## src/rtl/i2c_register_target_pkg.sv

```systemverilog
// Shared types for the I2C register target: clock/reset record and FSM state encoding.
package i2c_register_target_pkg;

  typedef struct packed {
    logic clk;
    logic reset;
  } ckrs_t;

  typedef enum logic [3:0] {
    IDLE,
    ADDR,
    ADDR_ACK,
    REG,
    REG_ACK,
    WRITE,
    WRITE_ACK,
    READ,
    READ_ACK,
    IGNORE
  } i2c_state_t;

endpackage

```

## src/rtl/i2c_register_target_line_filter.sv

```systemverilog
// 2-FF synchroniser plus glitch filter for one open-drain bus line; resets to idle-high.
// Latency: 2 sync clocks + GLITCH_CYCLES stable clocks; no backpressure.
module i2c_line_filter #(
  parameter int GLITCH_CYCLES = 3
) (
  input  logic clk,
  input  logic rst,
  input  logic line_raw,
  output logic line_filt
);

  localparam int CW = $clog2(GLITCH_CYCLES + 1);

  logic [1:0]    sync_q;
  logic [CW-1:0] stable_cnt;

  always_ff @(posedge clk or posedge rst) begin
    if (rst) begin
      sync_q     <= 2'b11;
      stable_cnt <= '0;
      line_filt  <= 1'b1;
    end else begin
      sync_q <= {sync_q[0], line_raw};
      // Any return to the current filtered level restarts the stability count.
      if (sync_q[1] == line_filt) begin
        stable_cnt <= '0;
      end else if (stable_cnt == CW'(GLITCH_CYCLES - 1)) begin
        stable_cnt <= '0;
        line_filt  <= sync_q[1];
      end else begin
        stable_cnt <= stable_cnt + 1'b1;
      end
    end
  end

endmodule

```

## src/rtl/i2c_register_target.sv

```systemverilog
// I2C target exposing a byte register file through an auto-incrementing register pointer.
// Latency: bus events act 2 + GLITCH_CYCLES + 1 clocks after the wire; no clock stretching, no backpressure.
module i2c_register_target
  import i2c_register_target_pkg::*;
#(
  parameter logic [6:0] I2C_ADDRESS   = 7'h50,
  parameter int         GLITCH_CYCLES = 3
) (
  input  ckrs_t       ClkRs_ix,
  input  logic        Scl_i,
  input  logic        Sda_i,
  output logic        SdaDrvLow_o,
  output logic        Busy_o,
  output logic        WrStrobe_o,
  output logic [7:0]  WrAddr_ob8,
  output logic [7:0]  WrData_ob8,
  output logic        RdStrobe_o,
  output logic [7:0]  RdAddr_ob8,
  input  logic [7:0]  RdData_ib8,
  output i2c_state_t  State_o,
  output logic [7:0]  AddressReceived_ob8,
  output logic [7:0]  RegisterAddressReceived_ob8
);

  logic clk, rst;
  assign clk = ClkRs_ix.clk;
  assign rst = ClkRs_ix.reset;

  logic scl_f, sda_f, scl_q, sda_q;
  logic start, stop, scl_rise, scl_fall;

  i2c_line_filter #(.GLITCH_CYCLES(GLITCH_CYCLES)) u_scl_filter (
    .clk(clk), .rst(rst), .line_raw(Scl_i), .line_filt(scl_f)
  );
  i2c_line_filter #(.GLITCH_CYCLES(GLITCH_CYCLES)) u_sda_filter (
    .clk(clk), .rst(rst), .line_raw(Sda_i), .line_filt(sda_f)
  );

  assign start    = scl_q & scl_f & sda_q & ~sda_f;
  assign stop     = scl_q & scl_f & ~sda_q & sda_f;
  assign scl_rise = ~scl_q & scl_f;
  assign scl_fall = scl_q & ~scl_f;

  i2c_state_t state_q, state_d;
  logic [7:0] shift_q, shift_d, ptr_q, ptr_d;
  logic [7:0] addr_rcv_q, addr_rcv_d, reg_rcv_q, reg_rcv_d;
  logic [7:0] wr_addr_q, wr_addr_d, wr_data_q, wr_data_d;
  logic [2:0] bit_cnt_q, bit_cnt_d;
  logic       wr_stb_q, wr_stb_d, rd_stb_q, rd_stb_d;
  logic       sda_low_q, sda_low_d, busy_q, busy_d, load_pend_q, load_pend_d;
  logic [7:0] rx_byte;
  logic       load_now;

  always_comb begin
    state_d     = state_q;
    shift_d     = shift_q;
    ptr_d       = ptr_q;
    addr_rcv_d  = addr_rcv_q;
    reg_rcv_d   = reg_rcv_q;
    wr_addr_d   = wr_addr_q;
    wr_data_d   = wr_data_q;
    bit_cnt_d   = bit_cnt_q;
    wr_stb_d    = 1'b0;
    rd_stb_d    = 1'b0;
    sda_low_d   = sda_low_q;
    busy_d      = busy_q;
    load_pend_d = load_pend_q;
    rx_byte     = {shift_q[6:0], sda_f};
    load_now    = 1'b0;

    if (start) begin
      state_d     = ADDR;
      bit_cnt_d   = '0;
      sda_low_d   = 1'b0;
      busy_d      = 1'b1;
      load_pend_d = 1'b0;
    end else if (stop) begin
      state_d     = IDLE;
      sda_low_d   = 1'b0;
      busy_d      = 1'b0;
      load_pend_d = 1'b0;
    end else begin
      case (state_q)
        ADDR, REG, WRITE: begin
          if (scl_rise) begin
            shift_d   = rx_byte;
            bit_cnt_d = bit_cnt_q + 3'd1;
            if (bit_cnt_q == 3'd7) begin
              if (state_q == ADDR) begin
                addr_rcv_d = rx_byte;
                state_d    = (rx_byte[7:1] == I2C_ADDRESS) ? ADDR_ACK : IGNORE;
              end else if (state_q == REG) begin
                reg_rcv_d = rx_byte;
                ptr_d     = rx_byte;
                state_d   = REG_ACK;
              end else begin
                wr_stb_d  = 1'b1;
                wr_addr_d = ptr_q;
                wr_data_d = rx_byte;
                ptr_d     = ptr_q + 8'd1;
                state_d   = WRITE_ACK;
              end
            end
          end
        end
        ADDR_ACK, REG_ACK, WRITE_ACK: begin
          // First fall starts driving the ACK, second fall ends the slot.
          if (scl_fall) begin
            sda_low_d = ~sda_low_q;
            if (sda_low_q) begin
              bit_cnt_d = '0;
              if (state_q != ADDR_ACK) begin
                state_d = WRITE;
              end else if (addr_rcv_q[0]) begin
                state_d  = READ;
                load_now = 1'b1;
              end else begin
                state_d = REG;
              end
            end
          end
        end
        READ: begin
          if (scl_fall && load_pend_q) begin
            load_now = 1'b1;
          end else if (scl_fall) begin
            shift_d   = {shift_q[6:0], 1'b0};
            sda_low_d = ~shift_q[6];
          end else if (scl_rise) begin
            bit_cnt_d = bit_cnt_q + 3'd1;
            if (bit_cnt_q == 3'd7) state_d = READ_ACK;
          end
        end
        READ_ACK: begin
          if (scl_fall) begin
            sda_low_d = 1'b0;
          end else if (scl_rise) begin
            if (sda_f) begin
              state_d = IGNORE;
            end else begin
              state_d     = READ;
              load_pend_d = 1'b1;
            end
          end
        end
        default: ;
      endcase
    end

    // Fetch the next read byte and present its MSB on the same SCL fall.
    if (load_now) begin
      shift_d     = RdData_ib8;
      sda_low_d   = ~RdData_ib8[7];
      rd_stb_d    = 1'b1;
      ptr_d       = ptr_q + 8'd1;
      bit_cnt_d   = '0;
      load_pend_d = 1'b0;
    end
  end

  always_ff @(posedge clk or posedge rst) begin
    if (rst) begin
      state_q     <= IDLE;
      shift_q     <= '0;
      ptr_q       <= '0;
      addr_rcv_q  <= '0;
      reg_rcv_q   <= '0;
      wr_addr_q   <= '0;
      wr_data_q   <= '0;
      bit_cnt_q   <= '0;
      wr_stb_q    <= 1'b0;
      rd_stb_q    <= 1'b0;
      sda_low_q   <= 1'b0;
      busy_q      <= 1'b0;
      load_pend_q <= 1'b0;
      scl_q       <= 1'b1;
      sda_q       <= 1'b1;
    end else begin
      state_q     <= state_d;
      shift_q     <= shift_d;
      ptr_q       <= ptr_d;
      addr_rcv_q  <= addr_rcv_d;
      reg_rcv_q   <= reg_rcv_d;
      wr_addr_q   <= wr_addr_d;
      wr_data_q   <= wr_data_d;
      bit_cnt_q   <= bit_cnt_d;
      wr_stb_q    <= wr_stb_d;
      rd_stb_q    <= rd_stb_d;
      sda_low_q   <= sda_low_d;
      busy_q      <= busy_d;
      load_pend_q <= load_pend_d;
      scl_q       <= scl_f;
      sda_q       <= sda_f;
    end
  end

  assign SdaDrvLow_o                 = sda_low_q;
  assign Busy_o                      = busy_q;
  assign WrStrobe_o                  = wr_stb_q;
  assign WrAddr_ob8                  = wr_addr_q;
  assign WrData_ob8                  = wr_data_q;
  assign RdStrobe_o                  = rd_stb_q;
  assign RdAddr_ob8                  = ptr_q;
  assign State_o                     = state_q;
  assign AddressReceived_ob8         = addr_rcv_q;
  assign RegisterAddressReceived_ob8 = reg_rcv_q;

endmodule

```

## config.mk

```make
export PLATFORM = ihp-sg13g2
export DESIGN_NAME = i2c_register_target
export DESIGN_NICKNAME = d
export VERILOG_FILES = /design/src/rtl/i2c_register_target_pkg.sv /design/src/rtl/i2c_register_target_line_filter.sv /design/src/rtl/i2c_register_target.sv
export SDC_FILE = /design/constraint.sdc
export NUM_CORES = 1
export LEC_CHECK = 0
export BUFFER_PORTS_ARGS = -buffer_cell sg13g2_buf_2
export CORE_ASPECT_RATIO = 0.9
export CORE_MARGIN = 22
export CORE_UTILIZATION = 35
export CTS_CLUSTER_SIZE = 7
export DETAILED_ROUTE_END_ITERATION = 6
export PLACE_DENSITY = 0.6
export SYNTH_ARGS = -nofsm -noshare
export SYNTH_HDL_FRONTEND = slang
export SYNTH_SLANG_ARGS = --single-unit
export TNS_END_PERCENT = 100
```

## constraint.sdc

```tcl
create_clock -name ClkRs_ix -period 1.45 [get_ports ClkRs_ix]
set_input_delay 0.145 -clock ClkRs_ix [delete_from_list [all_inputs] [get_ports ClkRs_ix]]
set_output_delay 0.145 -clock ClkRs_ix [all_outputs]
set_load 0.005 [all_outputs]
```

==> results of run 1 <==
-- metrics by stage --
| stage | instances | hold WS, ps | utilization | worst slack [ps] | instance area, µm² |
|---|---|---|---|---|---|
| 2_1_floorplan | 295 | 184 | - | 225 | 6040 |
| 3_3_place_gp | 365 | 184 | 0.396 | 144 | 6620 |
| 3_5_place_dp | 365 | 184 | 0.396 | 92.8 | 6620 |
| 4_1_cts | 489 | 10.9 | 0.499 | 64.0 | 8340 |
| 5_1_grt | 492 | 14.8 | 0.500 | 20.1 | 8370 |
| 6_report | 492 | 20.7 | 0.500 | 90.3 | 8370 |
-- power breakdown --
part | switching, mW | internal (mW) | total, mW
logic | 0.637 | 0.558 | 1.19
registers | 0.227 | 3.70 | 3.92
clock network | 2.26 | 2.24 | 4.51
total | 3.13 | 6.50 | 9.62
-- registers in the layout, summed over array words and instances, names as in the netlist --
| name | cells |
|---|---|
| u_scl_filter.sync_q | 2 |
| scl_q | 1 |
| load_pend_q | 1 |
| u_scl_filter.stable_cnt | 2 |
| u_sda_filter.stable_cnt | 2 |
| State_o | 4 |
| RdAddr_ob8 | 8 |
| shift_q | 7 |
| sda_q | 1 |
| u_scl_filter.line_filt | 1 |
| WrData_ob8 | 8 |
| WrStrobe_o | 1 |
| AddressReceived_ob8 | 8 |
| RdStrobe_o | 1 |
| u_sda_filter.line_filt | 1 |
| WrAddr_ob8 | 8 |
| u_sda_filter.sync_q | 2 |
| Busy_o | 1 |
| SdaDrvLow_o | 1 |
| bit_cnt_q | 3 |
| RegisterAddressReceived_ob8 | 8 |
-- synthesized netlist by cell type, types with 2 or more instances --
cell type / count
dfrbpq_1: 71
mux2_1: 48
a21oi_1: 21
o21ai_1: 20
inv_1: 14
nor3_1: 12
nand2b_1: 11
nor2_1: 11
nand2_1: 10
and2_1: 8
nand3_1: 8
a21o_1: 6
nor2b_1: 6
nand4_1: 5
buf_1: 4
nor4_1: 4
a22oi_1: 3
and4_1: 3
nand2_2: 3
nor2_2: 3
nor2b_2: 3
nor3_2: 3
or2_1: 3
a221oi_1: 2
and3_2: 2
buf_4: 2
buf_8: 2
xnor2_1: 2
-- cell type report --
class                      instances  area, µm²
clock buffer                      34        784
clock inverter                    89        920
fill                             934       8360
inverter                          13       70.8
multi-input combinational        201       2370
sequential                        71       3480
timing repair buffer              84        744
-- per-layer routing --
| metal | routed length (µm) | track usage | share of wire | vias up |
|---|---|---|---|---|
| Metal1 | - | - | - | 1496 |
| Metal2 | 6890 | 0.153 | 0.52 | 1299 |
| Metal3 | 6010 | 0.102 | 0.45 | 60 |
| Metal4 | 350 | 0.00162 | 0.026 | 0 |
| Metal5 | 0 | 0 | 0 | - |
-- worst max path at each step --
| stage | cells past startpoint | start | slack [ps] | endpoint |
|---|---|---|---|---|
| 6_report | 6 | State_o[0] | 90 | WrData_ob8[4] |
| 5_1_grt | 6 | State_o[0] | 20 | WrData_ob8[5] |
| 4_1_cts | 6 | State_o[0] | 60 | shift_q[5] |
| 3_5_place_dp | 6 | State_o[0] | 90 | WrAddr_ob8[4] |
| 3_3_place_gp | 6 | State_o[0] | 140 | WrData_ob8[5] |
| 2_1_floorplan | 1 | ClkRs_ix[0] | 230 | AddressReceived_ob8[0] |
-- worst max-delay path, stage by stage, from the launching register on --
cell and delay (ps):
dfrbpq_1 260, nor2b_2 220, nand3_1 190, nor3_2 110, buf_2 130, buf_2 150, mux2_1 180
-- what timing repair did --
item	CTS	global route
setup endpoints to repair	0	13
endpoints found under the hold margin	2	0
setup buffers	0	3
gates resized for setup	0	0
hold buffers	2	0
-- logic make-up (layout without fill, tap and decap cells) --
kind of cell,after synthesis,count (layout),synth area share
XOR/XNOR,2,2,0.00481
buffers and inverters,23,220,0.0316
flip-flops,71,71,0.576
multiplexers,48,48,0.144
AO/OA/AOI/OAI,52,52,0.0844
AND/OR/NAND/NOR,99,99,0.159
==> qor.yml, run 1 <==
yosys.area.top_type_share: 0.576
die_h_um: 169
overflow: 0
totalPowerFinal_mw: 9.62
grt_pass1_wl_um: 20200
violations: "fanout limit"
r2r-end: "WrData_ob8[4]"
min_to: "shift_q[0]"
ys_seq_area_frac: 0.576
die_width_um: 182
min_from: "RdData_ib8[0]"
path_max_fanout: 8
syn-num-nets: 307
drtPass1Iterations: 4
ir_drop_mv: 16.1
area_growth_pct: 38.6
port_buffers: 58
synthFlopType: "dfrbpq_1"
drc_errors: 0
drt-initial-drc-count: 185
diodes: 0
setup_viol: 0
antenna_found_initial: 0
slew_headroom: 0.879
tns_ps: 0
tapCellCount: 0
wirelength_um: 13300
die-area_um2: 30800
syn_area_um2: 6040
syn_area_per_cell_um2: 20.5
start_kind: "flop"
drv_fanout: 2
clkTransAtPathRegs_ps: 30
grt_max_degree: 17
ios: 60
holdPathStages: 3
core_area_um2: 16700
rsz0062_at_grt: "no"
r2r_start: "State_o[0]"
rows: 32
worstSetupPathType: "reg -> reg"
clock-skew-final_ps: 5.41
vias: 2855
yosysTopAreaCell: "dfrbpq_1"
final_cell_mix: "inv_4, dfrbpq_1, buf_2"
hold_violations: 0
crit_path_end_kind: "flop"
final_layout_size_suffix_gt1_frac: 0.390
start_util: 0.361
worst_slew_pin_slew_ps: 303
cts_tree: "done"
maxSlewViolCount: 0
layout_commonest_cell: "inv_4"
yosys_warnings: 1
drt-wirelength-per-cell_um: 26.9
status: "finished, violations left"
ys_ff_latch: 71
required_ps: 1670
fmax_mhz: 735
finalCriticalPeriod_ps: 1360
nets: 488
hold_class: "in -> reg"
via_per_inst: 5.80
cap_viol_max_count: 0
grt_pass1_vias: 2939
syn_inst: 295
place.gp.congestion: 0.521
post-route-period-util: 0.938
yosysUniqueCellTypes: 33
ant_nets: 0
r2r_slack_ps: 90
powerDensity_nw_per_um2: 1150
hpwl_um: 8420
grt_usage: 0.0627
clkLatencyLatePin_ps: 330
cp_data_arrival_time_ps: 1580
r2r_cells: 6
leakagePower_nw: 592
synth.top_cells.by_area: "dfrbpq_1, mux2_1, a21oi_1"
(Power assumes the default switching activity.)
==> run 2, diff against run 1 <==
Settings changed: ABC_AREA from default to 1, BUFFER_PORTS_ARGS -buffer_cell sg13g2_buf_2 to default, DONT_BUFFER_PORTS from default to 1, PLACE_DENSITY 0.6 to 0.56.
==> run 2 against run 1 <==
  * The run still ends with fanout limit unresolved
  * Die area up 0.13%
  * Largest power group unchanged
  * Routed wire length up 2.7%
  * Highest routed layer unchanged
  * Final cell count up 6.3%
  * Global-route usage up 0.35 points
  * Critical path type unchanged
  * Register-to-register slack about the same
  * Combinational power up 30%
  * Synthesized area up 0.18%
  * Sequential power up 3%
  * First-iteration DRC count down 27%
==> qor.yml, run 2 <==
drt-wirelength-per-cell_um: 26.0
powerDensity_nw_per_um2: 1270
core_area_um2: 16700
place.gp.congestion: 0.512
dp.cells: 390
die_width_um: 183
grt_max_degree: 17
wirelength_um: 13600
drc_errors: 0
yosysMostFrequentCell: "nand2_1"
yosysUniqueCellTypes: 26
grt_usage: 0.0662
die_h_um: 169
final_util: 0.475
syn_inst: 376
yosysTopAreaCell: "dfrbpq_1"
die-area_um2: 30800
fin_cells: 523
grt_pass1_wl_um: 21200
final_layout_size_suffix_gt1_frac: 0.264
diodes: 0
setup_viol: 0
overflow: 0
r2r_cells: 9
syn_area_per_cell_um2: 16.1
synth.top_cells.by_area: "dfrbpq_1, nand2_1, o21ai_1"
clkLatencyLatePin_ps: 330
post-route-period-util: 0.927
cts_tree: "done"
synth_common_cells: "nand2_1, dfrbpq_1, nor2_1"
holdPathStages: 3
layout_commonest_cell: "inv_4"
status: "finished, violations left"
switchingPower_mw: 3.53
clkTransAtPathRegs_ps: 40
final_cell_mix: "inv_4, nand2_1, dfrbpq_1"
cap_viol_max_count: 0
syn_area_um2: 6050
start_kind: "flop"
finalCriticalPeriod_ps: 1340
internal_power_mw: 6.54
slew_headroom: 0.876
worst_slew_pin_slew_ps: 310
required_ps: 1660
cp_data_arrival_time_ps: 1550
switching_share: 0.350
ys_ff_latch: 71
path_max_fanout: 8
yosys.area.top_type_share: 0.575
via_per_inst: 5.66
clockPowerShare: 0.447
totalPowerFinal_mw: 10.1
whs_ps: 19.0
crit_path_end_kind: "flop"
tapCellCount: 0
vias: 2962
leakagePower_nw: 599
antenna_found_initial: 0
maxSlewViolCount: 0
grt_pass1_vias: 3082
hold_violations: 0
ios: 60
synthFlopType: "dfrbpq_1"
tns_ps: 0
hpwl_um: 8860
area_growth_pct: 31.4
nets: 519
start_util: 0.362
drv_fanout: 2
pwr-share-seq: 0.399
port_buffers: 0
violations: "fanout limit"
hold_class: "in -> reg"
worstSetupPathType: "reg -> reg"
clock-skew-final_ps: 5.51
syn-num-nets: 388
rows: 32
ant_nets: 0
drt-initial-drc-count: 135
drtPass1Iterations: 4
fmax_mhz: 744
ys_seq_area_frac: 0.575
yosys_warnings: 1
ir_drop_mv: 43.3
comb_power_share: 0.154
-- run 2: layout make-up --
class                      count  area, µm²
fill                        1017       8770
sequential                    71       3480
multi-input combinational    255       2180
clock inverter                89        920
clock buffer                  34        784
timing repair buffer          35        359
inverter                      39        223
-- run 2: timing repair --
action	in CTS	in global routing
resized for setup	0	2
hold buffers	9	0
setup buffers	0	2
endpoints found under the hold margin	9	0
endpoints found under the setup margin	0	13
-- run 2: cells by family after synthesis --
logic type,share of synthesized area
AND/OR/NAND/NOR,0.228
multiplexers,0.00600
flip-flops,0.575
AO/OA/AOI/OAI,0.120
buffers and inverters,0.0645
XOR/XNOR,0.00720
-- run 2: through the flow --
step	setup WS (ps)	cell area, µm²
6_report	105	7950
5_1_grt	-9.84	7950
4_1_cts	74.7	7930
3_5_place_dp	91.9	6090
3_3_place_gp	77.1	6090
2_1_floorplan	235	6050
-- run 2: worst max-delay path: stages, from the launching register on --
cell	delay, ps
dfrbpq_1	200
inv_2	50
nand2_2	80
nor2b_1	130
nor2b_2	190
nor2_2	90
a21oi_2	130
buf_1	190
a21oi_1	100
nor2_1	70
-- run 2: metal layers --
metal	vias up	track usage	wire length [µm]
Metal5	-	0	0
Metal4	0	0	458
Metal3	68	0.111	6240
Metal2	1321	0.159	6920
Metal1	1573	-	-
-- run 2: worst paths after layout --
path                                   startpoint                             end  slack (ps)
setup / recovery                            scl_q                   RdAddr_ob8[5]         110
hold / removal                      RdData_ib8[7]                     SdaDrvLow_o          20
setup reg to reg                            scl_q                   RdAddr_ob8[5]         110
hold reg to reg            u_sda_filter.sync_q[0]          u_sda_filter.sync_q[1]         190
max in group asynchronous             ClkRs_ix[0]                   RdAddr_ob8[3]         600
min in group asynchronous             ClkRs_ix[0]  RegisterAddressReceived_ob8[7]         820
-- run 2: power groups by stage --
stage          clock network, mW  logic [mW]  registers [mW]
2_1_floorplan              0.368        1.13            3.96
3_3_place_gp               0.368        1.48            4.05
3_5_place_dp               0.368        1.49            4.06
4_1_cts                     4.54        1.53            4.03
5_1_grt                     4.84        1.77            4.08
6_report                    4.50        1.55            4.02
==> run 3, diff against run 2 <==
Settings changed: ABC_CLOCK_PERIOD_IN_PS from default to 1450, CORE_UTILIZATION 35 to 60, PLACE_DENSITY 0.56 to 0.85.
==> run 3 against run 2 <==
  * The run still ends with fanout limit unresolved
  * Design area grew 0.68%
  * Flip-flop and latch count did not move
  * Largest cell class unchanged
  * Final cell count rose by 0.96%
  * Combinational power is 10% higher
  * Routed wire length increased by 16%
==> qor.yml, run 3 (synthesis gave the netlist of run 2 again) <==
final_cell_mix: "inv_4, nand2_1, dfrbpq_1"
wl_metal4_um: 1930
grt_pass1_wl_um: 23000
maxSlewViolCount: 0
wirelength_um: 15800
path_max_fanout: 8
drt-wirelength-per-cell_um: 29.9
crit_path_end_kind: "flop"
vias: 3453
antenna_found_initial: 0
drt-initial-drc-count: 411
hold_violations: 0
via_per_inst: 6.54
wl_metal2_um: 7770
fmax_mhz: 696
setup_viol: 0
slew_headroom: 0.875
cap_viol_max_count: 0
tns_ps: 0
port_buffers: 0
worst_slew_pin_slew_ps: 313
drv_fanout: 2
die-area_um2: 20900
crit_path_frequent_cell: "inv_2"
start_util: 0.606
clkLatencyLatePin_ps: 340
ir_drop_mv: 9.62
cp_slowest_cell: "dfrbpq_1"
overflow: 0
die_h_um: 139
violations: "fanout limit"
ios: 60
post-route-period-util: 0.990
fillers: 342
die_width_um: 150
path_buf_inv: 3
clkTransAtPathRegs_ps: 40
hold_class: "reg -> reg"
final_util: 0.802
grt_usage: 0.108
ant_nets: 0
place.gp.congestion: 0.509
layout_commonest_cell: "inv_4"
finalCriticalPeriod_ps: 1440
diodes: 0
status: "finished, violations left"
cp_data_arrival_time_ps: 1610
dr_wl_metal3_um: 6010
clock-skew-final_ps: 8.46
grt_max_degree: 17
drc_errors: 0
cpPeakStageDelay_ps: 210
worstSetupPathType: "reg -> reg"
required_ps: 1630
nets: 524
grt_pass1_vias: 3204
whs_ps: 193
area_growth_pct: 32.3
powerDensity_nw_per_um2: 1300
hpwl_um: 8280
cts_tree: "done"
crit_path_cell_trace: "inv_2 -> nand2_2 -> nor2b_1 -> nor2b_2 -> nor2_2 -> inv_2 -> buf_2 -> a21oi_1 -> o21ai_1"
drtPass1Iterations: 5
core_area_um2: 9980
rows: 25
tapCellCount: 0
crit_family: "simple AND/OR/NAND/NOR gates"
leakagePower_nw: 205
final_layout_size_suffix_gt1_frac: 0.271
start_kind: "flop"
-- run 3: cell count changes in the layout (fill, tap and decap cells not counted), moves of 3 or more --
cell | before | now
buf_1 | 19 | 22
buf_2 | 5 | 8
dfrbpq_1 | 71 | 68
dfrbpq_2 | 0 | 3
-- run 3: power by group --
group	switching (mW)	internal, mW
registers	0.324	3.76
logic	1.14	0.563
clock network	2.33	2.25
total	3.80	6.56
-- run 3: worst paths after layout --
kind                       depth (start not counted)  slack [ps]                      to              startpoint
setup / recovery                                   9          10              shift_q[1]                   scl_q
max in group asynchronous                          3         600           WrAddr_ob8[1]             ClkRs_ix[0]
setup reg to reg                                   9          10              shift_q[1]                   scl_q
hold / removal                                     0         190  u_scl_filter.sync_q[1]  u_scl_filter.sync_q[0]
hold reg to reg                                    0         190  u_scl_filter.sync_q[1]  u_scl_filter.sync_q[0]
min in group asynchronous                          3         810              shift_q[2]             ClkRs_ix[0]
-- run 3: final cells by class --
| class | instances | area [µm²] | share of cell area |
|---|---|---|---|
| inverters | 39 | 221 | 0.0277 |
| repair buffers | 40 | 396 | 0.0494 |
| flip-flops and latches | 71 | 3480 | 0.435 |
| clock inverters | 89 | 920 | 0.115 |
| multi-input cells | 255 | 2200 | 0.275 |
| clock buffers | 34 | 784 | 0.0979 |
-- run 3: metrics by stage --
step / power (mW) / instance area (µm²) / std cells / setup WS [ps]
detailed placement: 5.89 / 6040 / 385 / 67.3
finish: 10.4 / 8000 / 528 / 14.1
global placement: 5.82 / 6040 / 385 / 164
global route: 10.8 / 8000 / 528 / -91.0
floorplan: 5.45 / 6050 / 376 / 235
CTS: 10.2 / 7890 / 517 / 6.39
-- run 3: layer usage --
layer / share of wire / track usage
Metal4: 0.12 / 0.0229
Metal3: 0.38 / 0.149
Metal5: 0.0046 / 0
Metal2: 0.49 / 0.277
-- run 3: what timing repair did --
item | 4_1_cts | 5_1_grt
endpoints found under the setup margin | 5 | 30
hold buffers | 9 | 1
resized for setup | 2 | 7
hold endpoints to repair | 9 | 1
setup buffers | 1 | 10
pin swaps | 1 | 5
